[config.mk]
export PLATFORM = ihp-sg13g2
export DESIGN_NAME = nbit_ripple_carry_adder_flat
export DESIGN_NICKNAME = d
export VERILOG_FILES = /design/src/rtl/nbit_ripple_carry_adder_pkg.sv /design/src/rtl/nbit_ripple_carry_adder_if.sv /design/src/rtl/nbit_ripple_carry_adder_full_adder.sv /design/src/rtl/nbit_ripple_carry_adder.sv /design/src/flat_wrapper.sv
export SDC_FILE = /design/constraint.sdc
export NUM_CORES = 1
export LEC_CHECK = 0
export ABC_AREA = 1
export BUFFER_PORTS_ARGS = -buffer_cell sg13g2_buf_2
export CORE_AREA = 24 24 87 90
export DETAILED_ROUTE_END_ITERATION = 7
export DIE_AREA = 0 0 111 114
export GPL_TIMING_DRIVEN = 0
export HOLD_SLACK_MARGIN = 0.05
export PLACE_DENSITY = 0.47
export SYNTH_ARGS = -nofsm -noshare
export SYNTH_HDL_FRONTEND = slang
export SYNTH_SLANG_ARGS = --single-unit
[constraint.sdc]
create_clock -name clk_i -period 1.2 [get_ports clk_i]
set_input_delay 0.06 -clock clk_i [delete_from_list [all_inputs] [get_ports clk_i]]
set_output_delay 0.06 -clock clk_i [all_outputs]
set_load 0.01 [all_outputs]
[src/rtl/nbit_ripple_carry_adder_pkg.sv]
// Shared constants for the ripple-carry adder/subtractor slice.
// Optional overflow flag is enabled by defining RCA_OVERFLOW_EN.
package nbit_ripple_carry_adder_pkg;

    // Default operand width used by the top and the interface.
    localparam int unsigned RCA_DEFAULT_BITS = 8;

    // Operation select encoding carried on sgn_op2.
    localparam logic RCA_OP_ADD = 1'b0;
    localparam logic RCA_OP_SUB = 1'b1;

endpackage

[src/rtl/nbit_ripple_carry_adder_if.sv]
// Operand/result bundle between a datapath master and the adder.
// ovf_o is present only when RCA_OVERFLOW_EN is defined.
interface nbit_ripple_carry_adder_if
    import nbit_ripple_carry_adder_pkg::*;
#(
    parameter int unsigned BIT_NUM = RCA_DEFAULT_BITS
);

    logic [BIT_NUM-1:0] op1;
    logic [BIT_NUM-1:0] op2;
    logic               sgn_op2;
    logic [BIT_NUM-1:0] sum;
    logic               carry_o;
`ifdef RCA_OVERFLOW_EN
    logic               ovf_o;
`endif

    modport master (
        output op1,
        output op2,
        output sgn_op2,
`ifdef RCA_OVERFLOW_EN
        input  ovf_o,
`endif
        input  sum,
        input  carry_o
    );

    modport slave (
        input  op1,
        input  op2,
        input  sgn_op2,
`ifdef RCA_OVERFLOW_EN
        output ovf_o,
`endif
        output sum,
        output carry_o
    );

endinterface

[src/rtl/nbit_ripple_carry_adder_full_adder.sv]
// Single-bit full adder cell, chained by the top into a ripple carry.
// Not affected by RCA_OVERFLOW_EN.
module full_adder (
    input  logic a,
    input  logic b,
    input  logic c_in,
    output logic s,
    output logic c_out
);

    logic p;

    assign p     = a ^ b;
    assign s     = p ^ c_in;
    assign c_out = (a & b) | (c_in & p);

endmodule

[src/rtl/nbit_ripple_carry_adder.sv]
// N-bit ripple-carry adder/subtractor with one registered result stage.
// Define RCA_OVERFLOW_EN to add the registered signed-overflow flag ovf_o.
module nbit_ripple_carry_adder
    import nbit_ripple_carry_adder_pkg::*;
#(
    parameter int unsigned BIT_NUM = RCA_DEFAULT_BITS
) (
    input  logic                        clk_i,
    input  logic                        arst_i,
    nbit_ripple_carry_adder_if.slave    bus
);

    logic [BIT_NUM-1:0] b_eff;
    logic [BIT_NUM:0]   c;
    logic [BIT_NUM-1:0] s;

    logic [BIT_NUM-1:0] sum_d;
    logic [BIT_NUM-1:0] sum_q;
    logic               carry_d;
    logic               carry_q;

    // Subtraction is a + ~b + 1: invert b and seed the chain with 1.
    assign b_eff = bus.op2 ^ {BIT_NUM{bus.sgn_op2}};
    assign c[0]  = bus.sgn_op2;

    for (genvar i = 0; i < BIT_NUM; i++) begin : g_stage
        full_adder u_fa (
            .a     (bus.op1[i]),
            .b     (b_eff[i]),
            .c_in  (c[i]),
            .s     (s[i]),
            .c_out (c[i+1])
        );
    end

    assign sum_d   = s;
    assign carry_d = c[BIT_NUM];

    // Capture sum and carry each cycle; async reset clears them at once.
    always_ff @(posedge clk_i or posedge arst_i) begin
        if (arst_i) begin
            sum_q   <= '0;
            carry_q <= 1'b0;
        end else begin
            sum_q   <= sum_d;
            carry_q <= carry_d;
        end
    end

    assign bus.sum     = sum_q;
    assign bus.carry_o = carry_q;

`ifdef RCA_OVERFLOW_EN
    logic ovf_d;
    logic ovf_q;

    // Signed overflow: carry into the MSB differs from carry out of it.
    assign ovf_d = c[BIT_NUM] ^ c[BIT_NUM-1];

    // Overflow flag registered alongside the sum.
    always_ff @(posedge clk_i or posedge arst_i) begin
        if (arst_i) begin
            ovf_q <= 1'b0;
        end else begin
            ovf_q <= ovf_d;
        end
    end

    assign bus.ovf_o = ovf_q;
`endif

endmodule

[src/flat_wrapper.sv]
// flat-port wrapper written by rule: the top's interface ports become plain ports
module nbit_ripple_carry_adder_flat import nbit_ripple_carry_adder_pkg::*;
#(
    parameter int unsigned BIT_NUM = RCA_DEFAULT_BITS
)
  (clk_i, arst_i, bus_op1, bus_op2, bus_sgn_op2, bus_sum, bus_carry_o);
  nbit_ripple_carry_adder_if #(.BIT_NUM(BIT_NUM)) bus_i ();
  input  logic clk_i;
  input  logic arst_i;
  input wire logic [$bits(bus_i.op1)-1:0] bus_op1;
  input wire logic [$bits(bus_i.op2)-1:0] bus_op2;
  input wire logic [$bits(bus_i.sgn_op2)-1:0] bus_sgn_op2;
  output wire logic [$bits(bus_i.sum)-1:0] bus_sum;
  output wire logic [$bits(bus_i.carry_o)-1:0] bus_carry_o;
  assign bus_i.op1 = bus_op1;
  assign bus_i.op2 = bus_op2;
  assign bus_i.sgn_op2 = bus_sgn_op2;
  assign bus_sum = bus_i.sum;
  assign bus_carry_o = bus_i.carry_o;
  nbit_ripple_carry_adder #(.BIT_NUM(BIT_NUM)) u_core (.clk_i(clk_i), .arst_i(arst_i), .bus(bus_i));
endmodule
==> results.json, run 1 <==
{
  "synth_common_cells": "xor2_1 (16), nand2_1 (12), dfrbpq_1 (9)",
  "hold_class": "input port to flip-flop",
  "leakage_uw": 0.159,
  "synthFlopType": "dfrbpq_1",
  "io_pins": 28,
  "synth_top_area_share_pct": 42.3,
  "ctsHoldBuffers": 0,
  "post-cts-setup-buffers": 0,
  "min_period_over_period_pct": 82.5,
  "yosys_register_bits": 9,
  "worst-setup-path-type": "input port to flip-flop",
  "timing.fmax_ghz": 1.01,
  "cts_buffer_depth": 2,
  "yosysMostFrequentCell": "xor2_1",
  "clock_sinks": 9,
  "gp_congestion": 0.522,
  "die_w_um": 111,
  "cts-resized-gates": 0,
  "drtAntennaViolNets": 0,
  "insertedDiodeCount": 0,
  "finalMaxSlewViolations": 0,
  "rows": 16,
  "crit_fanout": 3,
  "status": "completed",
  "final_layout_size_suffix_gt1_share_pct": 41.9,
  "nWellTaps": 0,
  "syn2layout_area_growth_pct": 26.4,
  "routedWlPerCell_um": 20.1,
  "synth_area_leaders": "dfrbpq_1 (42%), xor2_1 (22%), nand2_1 (8.3%)",
  "cts_buffers": 3,
  "dp.cells": 89,
  "ir_drop_mv": 0.789,
  "fin_util_pct": 34.7,
  "final-setup-viol-count": 0,
  "grt_pass1_wl_mm": 2.92,
  "grt-ovfl-total": 0,
  "power_density_mw_per_mm2": 637,
  "synth_area_per_cell_um2": 16.8,
  "wl_mm": 1.87,
  "drv_fanout": 0,
  "path_clk_slew_ns": 0.05,
  "cts_root_buffer": "buf_2",
  "grt_max_degree": 9,
  "die_height_um": 114,
  "synth_area_leader_cell": "dfrbpq_1",
  "die_area_mm2": 0.0127,
  "first_iter_violations": 12,
  "drv_cap": 0,
  "worst_pin_slew_ns": 0.212,
  "antenna_found_initial": 0,
  "hold_viol": 0,
  "crit_path_end_kind": "flip-flop",
  "rsz0062_at_grt": "false",
  "setup_slack_ns": 0.210,
  "coreArea_mm2": 0.00380,
  "synth_nets": 81,
  "final.fill_count": 272,
  "htreeDepth": 1,
  "initial_utilization_pct": 27.4,
  "syn_area_mm2": 0.00104,
  "place_ws_ns": 0.0375,
  "syn_inst": 62,
  "synth_cell_types": 13,
  "start_kind": "input port",
  "grtUsageTotal_pct": 2.19,
  "required_ns": 1.24,
  "cp_data_arrival_time_ns": 1.03,
  "tritoncts": "done",
  "ys_seq_area_share_pct": 42.3,
  "grt_pass1_vias": 464,
  "fin_tns_setup_ns": 0,
  "portBuffers": 26,
  "fin_crit_ns": 0.990,
  "yosysWarningCount": 1,
  "instances_no_fill": 93,
  "max_slew_margin_pct": 91.5,
  "routed-via-count": 421,
  "drc": 0,
  "fin_nets": 113,
  "firstDrtPassIters": 2,
  "vias_per_cell": 4.53,
  "holdWs_ns": 0.0581
}
==> final timing paths <==
kind                                       to  startpoint  slack, ns  cells past startpoint
worst max-delay path       u_core.bus.carry_o  bus_op2[0]       0.21                     14
worst min-delay path        u_core.bus.sum[0]  bus_op1[0]       0.06                      2
max in group asynchronous   u_core.bus.sum[4]      arst_i       0.81                      3
min in group asynchronous   u_core.bus.sum[7]      arst_i       0.11                      2
==> layout by cell type, fill, tap and decap left out, drive strengths merged <==
cell and instances:
nand3 1, o21ai 2, nor2 2, dfrbpq 9, nand2b 1, inv 7
buf 31, xor2 16, xnor2 4, nand2 19, a21oi 1
==> report_power, final <==
| part | internal, uW | switching (uW) | total [uW] |
|---|---|---|---|
| sequential | 495 | 10.5 | 505 |
| combinational | 113 | 109 | 222 |
| clock | 52.0 | 60.7 | 113 |
==> cell type report <==
cell class / count / area, um2 / area share, %
inverter: 6 / 38.1 / 2.89
timing repair buffer: 27 / 243 / 18.4
multi-input combinational: 46 / 519 / 39.3
sequential: 9 / 441 / 33.4
buffer: 1 / 45.4 / 3.44
clock inverter: 1 / 5.44 / 0.413
clock buffer: 3 / 27.2 / 2.06
==> metal layers <==
metal   up-vias  wire length (um)  track usage [%]
Metal3        0               843             3.55
Metal5        -                 0                0
Metal1      254                 -                -
Metal2      167              1020             5.44
Metal4        0                 0                0
==> flip-flops by register name, indices dropped and copies added (netlist names) <==
signal / count
u_core.bus.sum: 8
u_core.bus.carry_o: 1
==> worst max-delay path, stage by stage <==
cell,delay (ns)
buf_2,0.07
o21ai_1,0.16
a21oi_2,0.11
o21ai_1,0.14
nand2_1,0.09
nand2_2,0.05
nand2_2,0.05
nand2_2,0.04
nand2_2,0.05
nand2_2,0.04
nand2_2,0.05
nand2_2,0.04
nand2_1,0.05
nand2_1,0.03
==> metrics by stage <==
step           area [um2]  total power, uW
2_1_floorplan        1040              643
3_3_place_gp         1280              739
3_5_place_dp         1290              741
4_1_cts              1320              853
5_1_grt              1320              893
6_report             1320              840
==> cells by family (layout without fill, tap and decap cells) <==
logic type      Yosys count  in the layout  share of synthesized area, %
buf+inv                   7             38                          8.00
compound gates            3              3                          3.13
flops                     9              9                          42.3
xor+xnor                 20             20                          27.8
simple gates             23             23                          18.8
(Power assumes the default switching activity.)
==> run 2: changes to the inputs <==
--- a/config.mk
+++ b/config.mk
@@ -5,14 +5,14 @@
 export SDC_FILE = /design/constraint.sdc
 export NUM_CORES = 1
 export LEC_CHECK = 0
-export ABC_AREA = 1
+export ABC_AREA = 0
 export BUFFER_PORTS_ARGS = -buffer_cell sg13g2_buf_2
 export CORE_AREA = 24 24 87 90
 export DETAILED_ROUTE_END_ITERATION = 7
 export DIE_AREA = 0 0 111 114
 export GPL_TIMING_DRIVEN = 0
 export HOLD_SLACK_MARGIN = 0.05
-export PLACE_DENSITY = 0.47
+export PLACE_DENSITY = 0.59
 export SYNTH_ARGS = -nofsm -noshare
 export SYNTH_HDL_FRONTEND = slang
 export SYNTH_SLANG_ARGS = --single-unit
==> constraint.sdc (replaced) <==
create_clock -name clk_i -period 0.83 [get_ports clk_i]
set_input_delay 0.0415 -clock clk_i [delete_from_list [all_inputs] [get_ports clk_i]]
set_output_delay 0.0415 -clock clk_i [all_outputs]
set_load 0.01 [all_outputs]
==> results.json, run 2 <==
{
  "wl_mm": 3.40,
  "setup_slack_ns": -0.362,
  "layout_common_cells": "buf_1 (35), buf_2 (32), xnor2_1 (15)",
  "synth_common_cells": "xnor2_1 (15), nor2_1 (10), dfrbpq_1 (9), o21ai_1 (9)",
  "worst-setup-path-type": "input port to flip-flop",
  "placement.cell_area_mm2": 0.00170,
  "crit_path_end_kind": "flip-flop",
  "io_pins": 28,
  "clock_sinks": 9,
  "routed-via-count": 875,
  "grt_pass1_vias": 876,
  "crit_fanout": 4,
  "holdWs_ns": 0.103,
  "grt_pass1_wl_mm": 5.35,
  "initial_utilization_pct": 37.3,
  "cts_root_buffer": "buf_2",
  "dp.cells": 126,
  "insertedDiodeCount": 0,
  "vias_per_cell": 5.12,
  "synth_top_area_share_pct": 31.1,
  "syn_inst": 97,
  "path_clk_slew_ns": 0.05,
  "die_w_um": 111,
  "die_height_um": 114,
  "drc": 0,
  "syn_area_mm2": 0.00142,
  "hold_viol": 0,
  "power_density_mw_per_mm2": 629,
  "synth_nets": 116,
  "status": "finished, violations left",
  "tritoncts": "done",
  "violations": "negative setup slack",
  "cts_buffers": 3,
  "ys_seq_area_share_pct": 31.1,
  "yosysWarningCount": 1,
  "gp_congestion": 0.526,
  "firstDrtPassIters": 4,
  "final_common_cell": "buf_1",
  "htreeDepth": 1,
  "leakage_uw": 0.116,
  "finalMaxSlewViolations": 0,
  "nWellTaps": 0,
  "cts_buffer_depth": 2,
  "grtUsageTotal_pct": 3.76,
  "first_iter_violations": 109,
  "cp_data_arrival_time_ns": 1.22,
  "drtAntennaViolNets": 0,
  "worst_pin_slew_ns": 0.213,
  "routedWlPerCell_um": 19.9,
  "portBuffers": 26,
  "yosys_register_bits": 9,
  "synth_area_leaders": "dfrbpq_1 (31%), xnor2_1 (15%), xor2_1 (7.2%)",
  "fin_nets": 191,
  "grt-ovfl-total": 0,
  "antenna_found_initial": 0,
  "final_cell_area_mm2": 0.00221,
  "dp_hpwl_mm": 2.34,
  "ir_drop_mv": 2.39,
  "drv_fanout": 0,
  "drv_cap": 0,
  "rsz0062_at_grt": "true",
  "synth_area_leader_cell": "dfrbpq_1",
  "synth_cell_types": 27,
  "start_kind": "input port",
  "final-setup-viol-count": 7,
  "min_period_over_period_pct": 144,
  "fin_crit_ns": 1.19,
  "place_ws_ns": -0.762,
  "syn2layout_area_growth_pct": 56.2,
  "synthFlopType": "dfrbpq_1",
  "largest_register_ffs": 8,
  "yosysMostFrequentCell": "xnor2_1",
  "required_ns": 0.86,
  "die_area_mm2": 0.0127,
  "final_layout_size_suffix_gt1_share_pct": 31.6,
  "timing.fmax_ghz": 0.839,
  "synth_area_per_cell_um2": 14.6,
  "hold_class": "input port to asynchronous set/reset pin",
  "instances_no_fill": 171,
  "grt_max_degree": 9,
  "coreArea_mm2": 0.00380,
  "rows": 16,
  "max_slew_margin_pct": 91.5,
  "fin_tns_setup_ns": -1.58
}
==> run 2: routing by layer <==
metal | up-vias | GRT usage, % | routed length (um)
Metal1 | 477 | - | -
Metal2 | 384 | 10.9 | 2000
Metal3 | 14 | 4.86 | 1320
Metal4 | 0 | 0.154 | 78
Metal5 | - | 0 | 0
==> run 2: worst paths after layout <==
kind | startpoint | end | slack [ns]
setup / recovery | bus_op2[0] | u_core.bus.sum[7] | -0.36
hold / removal | arst_i | u_core.bus.sum[7] | 0.10
max in group asynchronous | arst_i | u_core.bus.carry_o | 0.45
min in group clk_i | bus_op2[1] | u_core.bus.sum[1] | 0.11
==> run 2: metrics by stage <==
stage | total power [uW] | util, %
after CTS | 1380 | 57.2
after global routing | 1470 | 58.2
after detailed placement | 1140 | 44.6
final | 1390 | 58.2
after floorplan | 974 | -
after global placement | 1130 | 44.0
==> run 2: timing repair <==
item	CTS	global route
gates resized for setup	17	12
pin swaps	20	13
setup buffers	39	8
endpoints found under the setup margin	6	7
hold buffers	1	1
hold endpoints to repair	1	1
==> run 2: cells by family (layout without fill, tap and decap cells) <==
kind of cell / after synthesis / count (layout) / share of synthesized area (%)
compound gates: 21 / 21 / 15.1
xor+xnor: 22 / 22 / 22.5
buf+inv: 10 / 84 / 7.17
flops: 9 / 9 / 31.1
mux: 1 / 1 / 1.28
simple gates: 34 / 34 / 22.8
==> run 2: area by class of cell <==
cell class                 instances  area, um2
buffer                             2       59.9
multi-input combinational         78        904
fill                             212       1590
inverter                           7       43.5
sequential                         9        441
clock inverter                     1       5.44
clock buffer                       3       27.2
timing repair buffer              71        733
==> run 2: worst max-delay path, stage by stage <==
cell     delay, ns
buf_16        0.06
nor2b_2       0.08
o21ai_1       0.14
buf_1         0.11
and4_1        0.16
or4_2         0.11
a21oi_2       0.08
buf_2         0.09
o21ai_1       0.10
and4_1        0.18
xnor2_1       0.09
==> run 2: power by group <==
part | switching (uW) | internal [uW]
sequential | 12.5 | 707
combinational | 227 | 285
clock | 85.1 | 75.1
==> run 3: changes to the inputs <==
--- a/config.mk
+++ b/config.mk
@@ -12,7 +12,7 @@
 export DIE_AREA = 0 0 111 114
 export GPL_TIMING_DRIVEN = 0
 export HOLD_SLACK_MARGIN = 0.05
-export PLACE_DENSITY = 0.59
+export PLACE_DENSITY = 0.57
 export SYNTH_ARGS = -nofsm -noshare
 export SYNTH_HDL_FRONTEND = slang
 export SYNTH_SLANG_ARGS = --single-unit
==> constraint.sdc (replaced) <==
create_clock -name clk_i -period 1.5 [get_ports clk_i]
set_input_delay 0.075 -clock clk_i [delete_from_list [all_inputs] [get_ports clk_i]]
set_output_delay 0.075 -clock clk_i [all_outputs]
set_load 0.01 [all_outputs]
==> results.json, run 3 (synthesis results as in run 2) <==
{
  "crit_slowest_cell": "or4_2",
  "fin_util_pct": 45.1,
  "swShare_pct": 23.0,
  "status": "completed",
  "largest_register_ffs": 8,
  "cts_buffers": 3,
  "path_buf_inv": 3,
  "leakage_uw": 0.139,
  "initial_utilization_pct": 37.3,
  "cts_root_buffer": "buf_2",
  "syn2layout_area_growth_pct": 21.0,
  "placement.cell_area_mm2": 0.00167,
  "die_w_um": 111,
  "crit_path_end_kind": "flip-flop",
  "drv_cap": 0,
  "p_seq_share_pct": 56.5,
  "io_pins": 28,
  "portBuffers": 26,
  "final_layout_size_suffix_gt1_share_pct": 30.8,
  "cp_data_arrival_time_ns": 1.40,
  "power_density_mw_per_mm2": 412,
  "ir_drop_mv": 0.701,
  "drv_fanout": 0,
  "final_common_cell": "buf_2",
  "grt.metal3_usage_pct": 4.49,
  "worst-setup-path-type": "input port to flip-flop",
  "layout_common_cells": "buf_2 (30), xnor2_1 (15), nor2_1 (10)",
  "gp_congestion": 0.519,
  "power.switching_uw": 162,
  "fin_tns_setup_ns": 0,
  "rows": 16,
  "fin_crit_ns": 1.37,
  "max_slew_margin_pct": 92.1,
  "grt_use_metal2_pct": 8.72,
  "grt_pass1_vias": 727,
  "die_height_um": 114,
  "routedWlPerCell_um": 21.5,
  "grt_pass1_wl_mm": 4.39,
  "first_iter_violations": 50,
  "grtUsageTotal_pct": 3.16,
  "dp.cells": 126,
  "instances_no_fill": 130,
  "hold_class": "input port to flip-flop",
  "start_kind": "input port",
  "hp-start": "bus_op2[0]",
  "worst_pin_slew_ns": 0.198,
  "required_ns": 1.53,
  "cp_top_family": "simple AND/OR/NAND/NOR gates",
  "grt-ovfl-total": 0,
  "drc": 0,
  "final_cell_area_mm2": 0.00171,
  "antenna_found_initial": 0,
  "p_int_uw": 543,
  "path_clk_slew_ns": 0.05,
  "rsz0062_at_grt": "false",
  "insertedDiodeCount": 0,
  "die_area_mm2": 0.0127,
  "use_metal4_pct": 0,
  "wl_mm": 2.80,
  "power_frac_comb_pct": 30.8,
  "crit_fanout": 8,
  "clock_sinks": 9,
  "ctsHoldBuffers": 0,
  "crit_start": "bus_sgn_op2",
  "nWellTaps": 0,
  "clkPwrFrac_pct": 12.7,
  "holdWs_ns": 0.0863,
  "vias_per_cell": 5.60,
  "slowest_delay_ns": 0.27,
  "finalMaxSlewViolations": 0,
  "htreeDepth": 1,
  "worstPathCellList": "buf_2 > buf_16 > buf_4 > xor2_1 > and4_1 > or4_2 > a21oi_2 > or4_1 > and4_1 > xnor2_1",
  "min_period_over_period_pct": 91.2,
  "hold_viol": 0,
  "dp_hpwl_mm": 2.42,
  "routed-via-count": 728,
  "critical_path.most_common_cell": "and4_1",
  "timing.fmax_ghz": 0.731,
  "final-setup-viol-count": 0,
  "firstDrtPassIters": 4,
  "coreArea_mm2": 0.00380,
  "drtAntennaViolNets": 0,
  "fin_nets": 150,
  "busiest_layer": "Metal2",
  "grt_max_degree": 9,
  "tritoncts": "done",
  "cts_buffer_depth": 2
}
## run 3: final timing paths
check	endpoint	slack [ns]	cells after the start
worst max-delay path	u_core.bus.sum[7]	0.13	10
min in group asynchronous	u_core.bus.sum[7]	0.13	2
worst min-delay path	u_core.bus.sum[0]	0.09	2
max in group asynchronous	u_core.bus.sum[5]	1.11	3
## run 3: through the flow
stage	power, uW	worst slack (ns)
3_3_place_gp	617	0.0746
3_5_place_dp	625	-0.176
4_1_cts	714	0.0710
2_1_floorplan	532	0.280
6_report	706	0.132
5_1_grt	747	0.0324
## run 3: per-layer routing
layer | vias to the layer above | routed length [um]
Metal1 | 395 | -
Metal3 | 8 | 1160
Metal4 | 0 | 45
Metal5 | - | 0
Metal2 | 325 | 1590
## run 3: timing repair
item,4_1_cts,5_1_grt
setup buffers,0,0
pin swaps,0,2
gates resized for setup,1,1
endpoints found under the setup margin,1,2
## run 3: layout make-up
class                      count  area, um2
sequential                     9        441
buffer                         3       61.7
clock inverter                 1       5.44
timing repair buffer          29        265
clock buffer                   3       27.2
fill                         244       2090
multi-input combinational     78        875
inverter                       7       39.9
## run 3: power by group through the flow
stage	clock (uW)	combinational, uW	sequential [uW]
final	89.5	218	398
after global routing	99.5	246	402
after CTS	92.5	223	399
after detailed placement	0	222	403
after global placement	0	214	403
after floorplan	0	116	416
